[src/rtl/addroundkey_stage_if.sv]
// Handshake and data bundle for the AddRoundKey stage.
// Signal names keep the stage's i_/o_ view: the slave modport is the stage,
// the master modport is whoever drives it (upstream round logic and downstream sink).
interface addroundkey_stage_if #(
    parameter int NB_STATE = 128,
    parameter int NB_ROUND = 4
);
    logic [NB_STATE-1:0] i_mixcol_state;
    logic [NB_STATE-1:0] i_shrows_state;
    logic [NB_STATE-1:0] i_round_key;
    logic [NB_ROUND-1:0] i_round;
    logic                i_last_round;
    logic                i_valid;
    logic                o_ready;
    logic [NB_STATE-1:0] o_state;
    logic [NB_ROUND-1:0] o_round;
    logic                o_last;
    logic                o_valid;
    logic                i_ready;
    logic                o_round_err;

    modport slave (
        input  i_mixcol_state, i_shrows_state, i_round_key, i_round, i_last_round,
        input  i_valid, i_ready,
        output o_ready, o_state, o_round, o_last, o_valid, o_round_err
    );

    modport master (
        output i_mixcol_state, i_shrows_state, i_round_key, i_round, i_last_round,
        output i_valid, i_ready,
        input  o_ready, o_state, o_round, o_last, o_valid, o_round_err
    );
endinterface

[src/rtl/addroundkey_stage.sv]
// Registered AddRoundKey stage of the AES round datapath.
// Result = (last ? ShiftRows state : MixColumns state) ^ round key, captured with
// its round tags into an output register backed by a one-entry skid register so
// the pipeline can stall for a cycle without losing a beat. o_ready is registered
// and never depends combinationally on i_ready.
module addroundkey_stage #(
    parameter int NB_BYTE  = 8,
    parameter int N_BYTES  = 16,
    parameter int N_ROUNDS = 14,
    parameter int NB_ROUND = 4
) (
    input  logic                 i_clock,
    input  logic                 i_reset_n,
    addroundkey_stage_if.slave   bus
);
    localparam int NB_STATE = N_BYTES * NB_BYTE;
    localparam bit BAD_CONF = (NB_BYTE != 8) || (N_BYTES != 16);
    localparam logic [NB_ROUND-1:0] MAX_ROUND = NB_ROUND'(N_ROUNDS);

    // Only the AES geometry is meaningful; other sizes still elaborate as a plain XOR stage.
    if (BAD_CONF) begin : g_bad_conf
    end

    typedef enum logic [1:0] {
        ST_EMPTY = 2'd0,
        ST_FULL  = 2'd1,
        ST_SKID  = 2'd2
    } state_t;

    function automatic logic [NB_STATE-1:0] f_add_round_key(
        input logic                last,
        input logic [NB_STATE-1:0] mix,
        input logic [NB_STATE-1:0] shr,
        input logic [NB_STATE-1:0] key
    );
        logic [NB_STATE-1:0] sel;
        sel = last ? shr : mix;
        return sel ^ key;
    endfunction

    state_t              r_state;
    state_t              w_next_state;
    logic                w_accept;
    logic                w_load_out;
    logic                w_load_skid;
    logic                w_out_from_skid;
    logic [NB_STATE-1:0] w_result;

    logic [NB_STATE-1:0] r_out_state;
    logic [NB_ROUND-1:0] r_out_round;
    logic                r_out_last;
    logic [NB_STATE-1:0] r_skid_state;
    logic [NB_ROUND-1:0] r_skid_round;
    logic                r_skid_last;
    logic                r_valid;
    logic                r_ready;
    logic                r_round_err;

    assign w_accept = bus.i_valid & r_ready;
    assign w_result = f_add_round_key(bus.i_last_round, bus.i_mixcol_state,
                                      bus.i_shrows_state, bus.i_round_key);

    // Next-state and register-load decode for the EMPTY/FULL/SKID buffer.
    always_comb begin
        w_next_state    = r_state;
        w_load_out      = 1'b0;
        w_load_skid     = 1'b0;
        w_out_from_skid = 1'b0;
        case (r_state)
            ST_EMPTY: begin
                if (w_accept) begin
                    w_next_state = ST_FULL;
                    w_load_out   = 1'b1;
                end else begin
                    w_next_state = ST_EMPTY;
                end
            end
            ST_FULL: begin
                if (w_accept && !bus.i_ready) begin
                    w_next_state = ST_SKID;
                    w_load_skid  = 1'b1;
                end else if (w_accept && bus.i_ready) begin
                    w_next_state = ST_FULL;
                    w_load_out   = 1'b1;
                end else if (bus.i_ready) begin
                    w_next_state = ST_EMPTY;
                end else begin
                    w_next_state = ST_FULL;
                end
            end
            ST_SKID: begin
                if (bus.i_ready) begin
                    w_next_state    = ST_FULL;
                    w_out_from_skid = 1'b1;
                end else begin
                    w_next_state = ST_SKID;
                end
            end
            default: begin
                w_next_state = ST_EMPTY;
            end
        endcase
    end

    // FSM state plus registered o_valid / o_ready derived from the next state.
    always_ff @(posedge i_clock or negedge i_reset_n) begin
        if (!i_reset_n) begin
            r_state <= ST_EMPTY;
            r_valid <= 1'b0;
            r_ready <= 1'b1;
        end else begin
            r_state <= w_next_state;
            r_valid <= (w_next_state != ST_EMPTY);
            r_ready <= (w_next_state != ST_SKID);
        end
    end

    // Output register: refilled from the skid entry first, otherwise from the datapath.
    always_ff @(posedge i_clock or negedge i_reset_n) begin
        if (!i_reset_n) begin
            r_out_state <= '0;
            r_out_round <= '0;
            r_out_last  <= 1'b0;
        end else if (w_out_from_skid) begin
            r_out_state <= r_skid_state;
            r_out_round <= r_skid_round;
            r_out_last  <= r_skid_last;
        end else if (w_load_out) begin
            r_out_state <= w_result;
            r_out_round <= bus.i_round;
            r_out_last  <= bus.i_last_round;
        end
    end

    // Skid register: catches the beat accepted while the output register is stalled.
    always_ff @(posedge i_clock or negedge i_reset_n) begin
        if (!i_reset_n) begin
            r_skid_state <= '0;
            r_skid_round <= '0;
            r_skid_last  <= 1'b0;
        end else if (w_load_skid) begin
            r_skid_state <= w_result;
            r_skid_round <= bus.i_round;
            r_skid_last  <= bus.i_last_round;
        end
    end

    // Sticky flag for any accepted beat whose round tag exceeds the last legal round.
    always_ff @(posedge i_clock or negedge i_reset_n) begin
        if (!i_reset_n) begin
            r_round_err <= 1'b0;
        end else if (w_accept && (bus.i_round > MAX_ROUND)) begin
            r_round_err <= 1'b1;
        end
    end

    assign bus.o_state     = r_out_state;
    assign bus.o_round     = r_out_round;
    assign bus.o_last      = r_out_last;
    assign bus.o_valid     = r_valid;
    assign bus.o_ready     = r_ready;
    assign bus.o_round_err = r_round_err;
endmodule
[src/flat_wrapper.sv]
// flat-port wrapper written by rule: the top's interface ports become plain ports
module addroundkey_stage_flat 
#(
    parameter int NB_BYTE  = 8,
    parameter int N_BYTES  = 16,
    parameter int N_ROUNDS = 14,
    parameter int NB_ROUND = 4
)
  (i_clock, i_reset_n, bus_i_mixcol_state, bus_i_shrows_state, bus_i_round_key, bus_i_round, bus_i_last_round, bus_i_valid, bus_i_ready, bus_o_ready, bus_o_state, bus_o_round, bus_o_last, bus_o_valid, bus_o_round_err);
  addroundkey_stage_if #(.NB_ROUND(NB_ROUND)) bus_i ();
  input  logic i_clock;
  input  logic i_reset_n;
  input wire logic [$bits(bus_i.i_mixcol_state)-1:0] bus_i_mixcol_state;
  input wire logic [$bits(bus_i.i_shrows_state)-1:0] bus_i_shrows_state;
  input wire logic [$bits(bus_i.i_round_key)-1:0] bus_i_round_key;
  input wire logic [$bits(bus_i.i_round)-1:0] bus_i_round;
  input wire logic [$bits(bus_i.i_last_round)-1:0] bus_i_last_round;
  input wire logic [$bits(bus_i.i_valid)-1:0] bus_i_valid;
  input wire logic [$bits(bus_i.i_ready)-1:0] bus_i_ready;
  output wire logic [$bits(bus_i.o_ready)-1:0] bus_o_ready;
  output wire logic [$bits(bus_i.o_state)-1:0] bus_o_state;
  output wire logic [$bits(bus_i.o_round)-1:0] bus_o_round;
  output wire logic [$bits(bus_i.o_last)-1:0] bus_o_last;
  output wire logic [$bits(bus_i.o_valid)-1:0] bus_o_valid;
  output wire logic [$bits(bus_i.o_round_err)-1:0] bus_o_round_err;
  assign bus_i.i_mixcol_state = bus_i_mixcol_state;
  assign bus_i.i_shrows_state = bus_i_shrows_state;
  assign bus_i.i_round_key = bus_i_round_key;
  assign bus_i.i_round = bus_i_round;
  assign bus_i.i_last_round = bus_i_last_round;
  assign bus_i.i_valid = bus_i_valid;
  assign bus_i.i_ready = bus_i_ready;
  assign bus_o_ready = bus_i.o_ready;
  assign bus_o_state = bus_i.o_state;
  assign bus_o_round = bus_i.o_round;
  assign bus_o_last = bus_i.o_last;
  assign bus_o_valid = bus_i.o_valid;
  assign bus_o_round_err = bus_i.o_round_err;
  addroundkey_stage #(.NB_BYTE(NB_BYTE), .N_BYTES(N_BYTES), .N_ROUNDS(N_ROUNDS), .NB_ROUND(NB_ROUND)) u_core (.i_clock(i_clock), .i_reset_n(i_reset_n), .bus(bus_i));
endmodule
[config.mk]
export PLATFORM = ihp-sg13g2
export DESIGN_NAME = addroundkey_stage_flat
export DESIGN_NICKNAME = d
export VERILOG_FILES = /design/src/rtl/addroundkey_stage_if.sv /design/src/rtl/addroundkey_stage.sv /design/src/flat_wrapper.sv
export SDC_FILE = /design/constraint.sdc
export NUM_CORES = 1
export LEC_CHECK = 0
export BUFFER_PORTS_ARGS = -buffer_cell sg13g2_buf_4
export CAP_MARGIN = 40
export CORE_MARGIN = 20
export CORE_UTILIZATION = 52
export CTS_CLUSTER_DIAMETER = 40
export CTS_CLUSTER_SIZE = 6
export DETAILED_ROUTE_END_ITERATION = 16
export PLACE_DENSITY = 0.8
export SYNTH_ARGS = -nofsm -noshare
export SYNTH_HDL_FRONTEND = slang
export SYNTH_SLANG_ARGS = --single-unit
[constraint.sdc]
create_clock -name i_clock -period 1.1 [get_ports i_clock]
set_input_delay 0.11 -clock i_clock [delete_from_list [all_inputs] [get_ports i_clock]]
set_output_delay 0.11 -clock i_clock [all_outputs]
set_load 0.01 [all_outputs]
==> flow_summary.ini, run 1 <==
[global_route]
grtUsagemetal2_pct = 33.3
globalRouteTotalUtil_pct = 13.0
grt.metal3_usage_pct = 20.0
grt_start_max_net_pins = 9
global_route.peak_usage_layer = Metal2
vias_in_the_first_global_route = 13300
use_metal4_pct = 0
grt-ovfl-total = 0
antenna_found_initial = 0
first_pass_grt_wire_length_um = 102000

[sta]
fin_ws_ns = -0.151
maxSlewHeadroom_pct = 89.5
timing.final.max_slew_violations = 0
timing.final.setup_violations = 221
final_clock_period_utilization_by_the_worst_path_pct = 114
fanout_violations = 0
hold_ws_ns = 0.0236
hold_violations = 0
timing.fmax_ghz = 0.799
rsz0062_at_grt = yes
timing.clock.skew_ns = 0.00869
tightestPinTransition_ns = 0.263
final.min_clock_period_ns = 1.25

[synthesis]
synth_common_cells = dfrbpq_1 (271), o21ai_1 (259), mux2_1 (134)
synth.top_cell.area_share_pct = 53.0
gate_count_of_the_mapped_netlist = 1318
synth_fp_nets = 1711
post-synth-top-area-cell = dfrbpq_1
yosys_most_used_dff = dfrbpq_1
yosysMostFrequentCell = dfrbpq_1
seq_area_frac_synth_pct = 53.0
synth_warnings = 1
ys_types = 23
synthesis.area_um2 = 25100
most_area_consuming_cells_after_synthesis = dfrbpq_1 (53%), mux2_1 (9.7%), o21ai_1 (9.4%)
ys_seq_elements = 271
avgSynthCellArea_um2 = 19.0

[cells_and_area]
layout-drive-gt1-share_pct = 38.6
antennaDiodeCount = 0
area_growth_syn_to_layout_pct = 59.8
nets = 2500
final_util_pct = 84.8
area_of_combinational_cells_with_multiple_inputs_um2 = 10500
seq_area_um2 = 13300
fillerInstances = 1370

[power_and_ir_drop]
power_per_cell_area_nw_per_um2 = 1170
p_leak_nw = 984
design_power_total_mw = 46.9
ir_worst_vdd_v = 0.0179

[placed_design]
port_buffers = 528
detailed_place_hpwl_um = 53800
pre_cts_ws_ns = -0.300
gp_congestion = 0.646

[critical_path]
rr_worst_depth = 9
critical_path.n_buffers_inverters = 5
required_ns = 1.30
critical_path_depth = 9
slowest_delay_ns = 0.20
path_delay_family = buffers and inverters
crit_fanout = 7
setup.worst_path.start_class = register
crit_chain = buf_2 > nand3b_1 > buf_4 > buf_16 > buf_16 > buf_2 > and2_1 > a22oi_1 > o21ai_1
crit_slowest_cell = dfrbpq_2
worst_setup_ep = u_core.bus.o_state[110]
setup.reg_to_reg.worst_slack_ns = -0.15
worst_setup_path_startpoint = u_core.r_state[0]
timing.critical_path.arrival_ns = 1.46
regToRegEndpoint = u_core.bus.o_state[110]
reg2reg_from = u_core.r_state[0]
worstSetupEndpointType = register
setup.worst_path.class = reg2reg

[clocking]
clock_latency_ns = 0.33
h-tree-depth = 3
numCtsBuffers = 61
clock_sinks = 271
clk_root_buffer_cell = buf_8
cts_max_path_buffers = 3
cts_tree = built
clock_transition_at_path_regs_ns = 0.03

[floorplanning]
core_area_um2 = 47300
die_span_y_um = 260
num_rows = 57
io_pins = 529
initial_utilization_pct = 53.1
design.die.area_um2 = 67400
tapcell.inserted = 0
fp.dieW_um = 260

[routing]
antenna_violating_nets_post_route = 0
detail_routed_net_length_per_standard_cell_um = 36.5
via_count = 13600
detailedRoute.firstIterationViolations = 1005
remaining_drc_errors = 0
detail_route.first_pass.iterations = 5
drt-vias-per-instance = 6.40
postRouteWirelength_um = 77800

[hold_path]
worst_hold_path_type = in2reg

[run_status]
outcome = finished, violations left
failed_checks = negative setup slack

[flow_run]
drv.max_cap_violation_count = 0
==> cells in the final DEF, fill, tap and decap left out, types with 6 or more instances in the layout <==
master,netlist,final
inv_1,3,15
buf_4,58,560
dfrbpq_1,271,270
buf_2,34,51
mux2_1,134,134
buf_16,0,105
nor3_1,7,7
and2_1,128,128
buf_8,6,88
o21ai_1,259,259
dlygate4sd3_1,0,6
xnor2_1,128,128
nor2_1,9,8
a22oi_1,130,130
buf_1,7,89
nand2_1,130,127
==> per-layer routing <==
| metal | wire length [um] | up-vias |
|---|---|---|
| Metal4 | 3470 | 9 |
| Metal2 | 42000 | 6603 |
| Metal3 | 32200 | 547 |
| Metal5 | 105 | - |
| Metal1 | - | 6474 |
==> per-stage QoR <==
step                      cell area [um^2]  std cells  TNS [ns]
after floorplan                      25100       1318         0
after global placement               34000       2002   -0.0433
after detailed placement             34000       2007    -11.56
after CTS                            38000       2114    -0.569
after global routing                 40100       2131    -23.72
final                                40100       2131    -10.27
==> sequential cells by signal (all words and copies together) (netlist names) <==
signal / count
u_core.r_skid_round: 4
u_core.r_skid_state: 128
u_core.bus.o_state: 128
u_core.bus.o_round_err: 1
u_core.bus.o_valid: 1
u_core.bus.o_round: 4
u_core.r_skid_last: 1
u_core.r_state: 2
u_core.bus.o_ready: 1
u_core.bus.o_last: 1
==> tightest hold or removal path, stage by stage <==
cell	delay, ns
buf_4	0.06
xnor2_1	0.10
o21ai_1	0.05
==> report_power, final <==
| group | internal (mW) | switching (mW) | total, mW |
|---|---|---|---|
| Combinational | 7.30 | 6.03 | 13.3 |
| Clock | 8.20 | 3.61 | 11.8 |
| Sequential | 19.9 | 1.87 | 21.8 |
==> cells by family after synthesis <==
| kind of cell | share of synthesized area, % |
|---|---|
| multiplexers | 9.70 |
| flip-flops | 53.0 |
| XOR/XNOR | 7.41 |
| buffers and inverters | 5.42 |
| AO/OA/AOI/OAI | 15.1 |
| AND/OR/NAND/NOR | 9.44 |
==> worst min-delay path by stage <==
stage                                  from                       end  slack (ns)  cells after the start
finish                  bus_i_round_key[61]   u_core.r_skid_state[61]        0.02                      3
global route            bus_i_round_key[61]   u_core.r_skid_state[61]       0.005                      3
CTS                    bus_i_round_key[112]  u_core.r_skid_state[112]       0.002                      3
detailed placement  u_core.r_skid_state[24]   u_core.r_skid_state[24]        0.28                      2
global placement    u_core.r_skid_state[10]   u_core.r_skid_state[10]        0.27                      2
floorplan                         i_reset_n         u_core.bus.o_last        0.21                      0
==> layout make-up <==
cell class / instances / area share [%]
multi-input combinational: 939 / 26.1
clock inverter: 19 / 0.317
clock buffer: 68 / 7.05
timing repair buffer: 831 / 33.3
sequential: 271 / 33.1
inverter: 3 / 0.0408
==> repair_timing <==
action	4_1_cts	5_1_grt
pin swaps	32	108
hold buffers	6	0
setup buffers	16	22
resized for setup	124	188
endpoints found under the hold margin	11	0
cloned	0	0
endpoints found under the setup margin	166	260
Power figures use the tool's default switching activity.
==> inputs of run 2 (changes only) <==
--- a/config.mk
+++ b/config.mk
@@ -5,10 +5,10 @@
 export SDC_FILE = /design/constraint.sdc
 export NUM_CORES = 1
 export LEC_CHECK = 0
+export ABC_AREA = 1
 export BUFFER_PORTS_ARGS = -buffer_cell sg13g2_buf_4
-export CAP_MARGIN = 40
 export CORE_MARGIN = 20
-export CORE_UTILIZATION = 52
+export CORE_UTILIZATION = 54
 export CTS_CLUSTER_DIAMETER = 40
 export CTS_CLUSTER_SIZE = 6
 export DETAILED_ROUTE_END_ITERATION = 16
==> constraint.sdc (replaced) <==
create_clock -name i_clock -period 1.4 [get_ports i_clock]
set_input_delay 0.14 -clock i_clock [delete_from_list [all_inputs] [get_ports i_clock]]
set_output_delay 0.14 -clock i_clock [all_outputs]
set_load 0.01 [all_outputs]
==> run 2 against run 1 <==
Compared with the run above: the flow finishes with violations (max-fanout violations); first-iteration DRC count decreased by 11%; hold slack better by 0.021 ns; critical path depth decreased by 1; worst setup slack improved by 0.21 ns; count of clock-buffer cells in the layout is 19 higher; final cell count rose by 42%.
==> flow_summary.ini, run 2 <==
[sta]
hold_violations = 0
hold_ws_ns = 0.0444
fin_ws_ns = 0.0563
rsz0062_at_grt = no
maxSlewHeadroom_pct = 90.3
final_clock_period_utilization_by_the_worst_path_pct = 96.0
tightestPinTransition_ns = 0.242
timing.final.setup_violations = 0
finalSetupTns_ns = 0
timing.final.max_slew_violations = 0
timing.clock.skew_ns = 0.00767
fanout_violations = 1
timing.fmax_ghz = 0.744
final.min_clock_period_ns = 1.34

[synthesis]
synth.top_cell.area_share_pct = 44.2
synth_warnings = 1
ys_types = 22
yosysMostFrequentCell = nand2_1
post-synth-top-area-cell = dfrbpq_1
synth-xor-area-share_pct = 0
synth_common_cells = nand2_1 (951), nand3_1 (389), dfrbpq_1 (271)
synth-compound-area-share_pct = 4.16
post_synth_and_or_nand_nor_area_fraction_pct = 38.6
muxShareOfSynthArea_pct = 0.0605
most_area_consuming_cells_after_synthesis = dfrbpq_1 (44%), nand2_1 (23%), nand3_1 (12%)
yosys_most_used_dff = dfrbpq_1
avgSynthCellArea_um2 = 13.4
synth_fp_nets = 2636
seq_area_frac_synth_pct = 44.2
gate_count_of_the_mapped_netlist = 2243
ys_seq_elements = 271
synthesis.area_um2 = 30000
synth_comb_area_leader = simple AND/OR/NAND/NOR gates

[cells_and_area]
area_growth_syn_to_layout_pct = 38.8
final_util_pct = 76.8
most-common-layout-cells = nand2_1 (951), buf_4 (534), nand3_1 (389)
fillerInstances = 2330
layout_commonest_cell = nand2_1
nets = 3391
final_cell_count_no_fill = 3035
final_design_area_no_fill_um2 = 41700
layout-drive-gt1-share_pct = 26.6
antennaDiodeCount = 0

[critical_path]
setup.worst_path.class = reg2reg
timing.critical_path.arrival_ns = 1.60
worstSetupEndpointType = register
required_ns = 1.65
setup.reg_to_reg.worst_slack_ns = 0.06
setup.worst_path.start_class = register
crit_fanout = 8

[placed_design]
port_buffers = 528
pre_cts_ws_ns = 0.135
detailed_place_hpwl_um = 63700
dpl-instance-area_um2 = 37600
gp_congestion = 0.622
placedCellCount = 2916

[power_and_ir_drop]
design_power_total_mw = 36.5
p_leak_nw = 1180
ir_worst_vdd_v = 0.0279
power_per_cell_area_nw_per_um2 = 876

[clocking]
clock_latency_ns = 0.39
clock_sinks = 271
cts_max_path_buffers = 3
clk_root_buffer_cell = buf_8
postCtsSetupBuffers = 0
h-tree-depth = 4
numCtsBuffers = 74
cts_tree = built
clock_transition_at_path_regs_ns = 0.02

[floorplanning]
io_pins = 529
fp.dieW_um = 276
design.die.area_um2 = 76000
num_rows = 61
initial_utilization_pct = 55.3
tapcell.inserted = 0
core_area_um2 = 54200
die_span_y_um = 276

[hold_path]
worst_hold_path_type = in2reg

[routing]
metal3_wire_length_um = 33400
detail_route.first_pass.iterations = 4
wire_length_the_detailed_router_placed_on_metal2_um = 42500
postRouteWirelength_um = 79200
dr.max_layer_used = Metal5
via_count = 16900
detail_routed_net_length_per_standard_cell_um = 26.1
drt-vias-per-instance = 5.57
antenna_violating_nets_post_route = 0
remaining_drc_errors = 0
routed-wl-metal4_um = 3220
detailedRoute.firstIterationViolations = 892

[run_status]
failed_checks = max-fanout violations
outcome = finished, violations left

[global_route]
grt_start_max_net_pins = 17
vias_in_the_first_global_route = 16900
globalRouteTotalUtil_pct = 13.4
antenna_found_initial = 0
grt-ovfl-total = 0
first_pass_grt_wire_length_um = 121000

[flow_run]
drv.max_cap_violation_count = 0
## run 2: changes by cell type in the layout (fill, tap and decap cells not counted), sizes merged, moves of 15 or more
cell   previous run  this run
nand2           130      1045
nand3             2       389
inv              22       295
mux2            134         1
a22oi           130         1
and2            128         0
xnor2           128         0
o21ai           259       135
buf             893       878
## run 2: final timing paths
check | cells after the start | start | to
max in group asynchronous | 6 | i_reset_n | u_core.r_skid_state[55]
max | 8 | u_core.r_state[0] | u_core.r_skid_state[116]
max reg2reg | 8 | u_core.r_state[0] | u_core.r_skid_state[116]
min | 5 | bus_i_round_key[36] | u_core.r_skid_state[36]
min in group asynchronous | 2 | i_reset_n | u_core.r_skid_state[33]
min reg2reg | 2 | u_core.r_skid_round[2] | u_core.r_skid_round[2]
## run 2: cells by family (layout without fill, tap and decap cells)
kind of cell	Yosys count	after routing
DFF	271	271
AOI/OAI and AO/OA	137	137
buffers and inverters	387	1179
and+or+nand+nor	1447	1447
muxes	1	1
## run 2: worst max-delay path, stage by stage (launching register included)
cell	delay (ns)
dfrbpq_1	0.24
inv_4	0.04
nor3_2	0.15
nand2_2	0.18
inv_8	0.07
buf_1	0.16
buf_1	0.21
nand2_1	0.11
o21ai_1	0.05
## run 2: what timing repair did
item                                    CTS  global route
endpoints found under the setup margin    0             4
resized for setup                         0             2
hold endpoints to repair                 11             0
hold buffers                              6             0
## run 2: cell type report
cell class	instances	area (um^2)	share of cell area (%)
Inverter	269	1500	3.59
Clock inverter	26	169	0.405
Multi-Input combinational cell	1585	12800	30.8
Sequential cell	271	13300	31.9
Clock buffer	87	3790	9.11
Timing Repair Buffer	797	10100	24.2
## run 2: layer usage
layer / track usage, % / vias up
Metal2: 34.6 / 7650
Metal5: 0 / -
Metal4: 0.444 / 4
Metal1: - / 8758
Metal3: 20.2 / 485
## run 2: power breakdown
group          switching (mW)  internal [mW]  total (mW)
combinational            3.84           3.94        7.78
clock                    3.23           8.71        11.9
sequential               1.39           15.4        16.8
total                    8.45           28.0        36.5
==> inputs of run 3 (changes only) <==
--- a/config.mk
+++ b/config.mk
@@ -12,7 +12,7 @@
 export CTS_CLUSTER_DIAMETER = 40
 export CTS_CLUSTER_SIZE = 6
 export DETAILED_ROUTE_END_ITERATION = 16
-export PLACE_DENSITY = 0.8
+export PLACE_DENSITY = 0.83
 export SYNTH_ARGS = -nofsm -noshare
 export SYNTH_HDL_FRONTEND = slang
 export SYNTH_SLANG_ARGS = --single-unit
==> run 3 against run 2 <==
Compared with the run above: the flow now finishes without violations; register-to-register slack better by 0.06 ns; utilization down 2.0 points; clock power down 22%; hold slack worse by 0.018 ns; final cell count down 1.1%; combinational power about the same; power down 7.2%; sequential cell count unchanged; critical path type unchanged; largest cell class unchanged; highest routed layer unchanged.
==> flow_summary.ini, run 3 (synthesized netlist as in run 2, its figures left out) <==
[routing]
drt-vias-per-instance = 5.60
postRouteWirelength_um = 77500
detailedRoute.firstIterationViolations = 861
antenna_violating_nets_post_route = 0
detail_routed_net_length_per_standard_cell_um = 25.8
routed-wl-metal4_um = 3150
via_count = 16800
metal3_wire_length_um = 32500
detail_route.first_pass.iterations = 4
wire_length_the_detailed_router_placed_on_metal2_um = 41800
remaining_drc_errors = 0

[global_route]
first_pass_grt_wire_length_um = 118000
globalRouteTotalUtil_pct = 13.0
vias_in_the_first_global_route = 16600
grt-ovfl-total = 0
antenna_found_initial = 0
grt_start_max_net_pins = 9

[floorplanning]
initial_utilization_pct = 55.3
die_span_y_um = 276
tapcell.inserted = 0
io_pins = 529
fp.dieW_um = 276
core_area_um2 = 54200
design.die.area_um2 = 76000
num_rows = 61

[sta]
hold_ws_ns = 0.0269
timing.final.max_slew_violations = 0
final_clock_period_utilization_by_the_worst_path_pct = 91.5
maxSlewHeadroom_pct = 90.2
timing.fmax_ghz = 0.780
final.min_clock_period_ns = 1.28
hold_violations = 0
fanout_violations = 0
timing.final.setup_violations = 0
finalSetupTns_ns = 0
rsz0062_at_grt = no
timing.clock.skew_ns = 0.00967
tightestPinTransition_ns = 0.247

[power_and_ir_drop]
fraction_of_power_consumed_by_sequential_logic_pct = 49.5
design_power_total_mw = 33.9
power_per_cell_area_nw_per_um2 = 834
combinationalPowerShare_pct = 23.1
switchingPower_mw = 8.00
ir_worst_vdd_v = 0.0181
p_clk_share_pct = 27.4
power.share.switching_pct = 23.6
p_int_mw = 25.8
p_leak_nw = 1230

[placed_design]
port_buffers = 528
dpl-instance-area_um2 = 37600
gp_congestion = 0.604
detailed_place_hpwl_um = 64200

[critical_path]
setup.worst_path.class = reg2reg
worst_setup_ep = u_core.r_skid_state[16]
cpMostUsedCell = buf_2
required_ns = 1.60
crit_fanout = 8
setup.reg_to_reg.worst_slack_ns = 0.12
crit_slowest_cell = dfrbpq_1
worstSetupEndpointType = register
setup.worst_path.start_class = register
regToRegEndpoint = u_core.r_skid_state[16]
crit_chain = inv_4 > nor3_2 > nand2_2 > inv_8 > buf_2 > buf_2 > buf_1 > o21ai_1
timing.critical_path.arrival_ns = 1.48
reg2reg_from = u_core.r_state[0]
rr_worst_depth = 8
slowest_delay_ns = 0.23
worst_setup_path_startpoint = u_core.r_state[0]

[hold_path]
worst_hold_path_type = in2reg

[cells_and_area]
layout-drive-gt1-share_pct = 26.1
area_growth_syn_to_layout_pct = 35.3
layout_commonest_cell = nand2_1
most-common-layout-cells = nand2_1 (951), buf_4 (535), nand3_1 (389)
antennaDiodeCount = 0
final_design_area_no_fill_um2 = 40600
nets = 3371

[clocking]
clk_root_buffer_cell = buf_8
cts_max_path_buffers = 3
clock_sinks = 271
postCtsSetupBuffers = 0
clock_transition_at_path_regs_ns = 0.02
cts_tree = built
clock_latency_ns = 0.32
h-tree-depth = 3
numCtsBuffers = 63

[flow_run]
drv.max_cap_violation_count = 0

[run_status]
outcome = complete, no violations
-- run 3: final cells by class --
class                           instances  area, um^2
Timing Repair Buffer                  788        9980
Inverter                              269        1500
Clock buffer                           69        2850
Fill cell                            2347       13600
Sequential cell                       271       13300
Clock inverter                         19         143
Multi-Input combinational cell       1585       12800
-- run 3: power by group through the flow --
stage,logic [mW],registers (mW),clock network [mW]
floorplan,3.55,16.7,0
global placement,7.51,16.7,0
detailed placement,7.75,16.8,0
CTS,7.84,16.8,9.30
global route,8.51,17.0,9.60
finish,7.80,16.8,9.29
-- run 3: routing by layer --
layer / global-route usage (%) / share of wire [%] / vias to the layer above
Metal5: 0 / 0.012 / -
Metal4: 0.287 / 4.1 / 4
Metal3: 19.4 / 42 / 509
Metal2: 33.9 / 54 / 7585
Metal1: - / - / 8704
-- run 3: worst max-delay path: cells and delay by family (launching register included) --
kind	cells	cell delay (ns)
buffers and inverters	5	0.58
and+or+nand+nor	2	0.28
DFF	1	0.23
AOI/OAI and AO/OA	1	0.07
-- run 3: what timing repair did --
action / CTS / global route
hold endpoints to repair: 1 / 0
endpoints found under the setup margin: 0 / 40
hold buffers: 1 / 0
gates resized for setup: 0 / 2
-- run 3: per-stage QoR --
stage | utilization (%) | cells | worst slack, ns
3_3_place_gp | 69.3 | 2912 | 0.0817
6_report | 74.8 | 3001 | 0.118
3_5_place_dp | 69.3 | 2912 | 0.0393
2_1_floorplan | - | 2243 | 0.423
4_1_cts | 74.8 | 3001 | 0.0416
5_1_grt | 74.8 | 3001 | 0.0158
-- run 3: how the worst min path moves through the flow --
stage | depth (start not counted) | end | start | slack, ns
3_5_place_dp | 2 | u_core.r_skid_round[2] | u_core.r_skid_round[2] | 0.28
6_report | 3 | u_core.r_skid_round[0] | bus_i_round[0] | 0.03
3_3_place_gp | 2 | u_core.r_skid_round[0] | u_core.r_skid_round[0] | 0.28
2_1_floorplan | 0 | u_core.bus.o_last | i_reset_n | 0.24
5_1_grt | 3 | u_core.r_skid_round[0] | bus_i_round[0] | 0.009
4_1_cts | 3 | u_core.r_skid_round[0] | bus_i_round[0] | 0.01
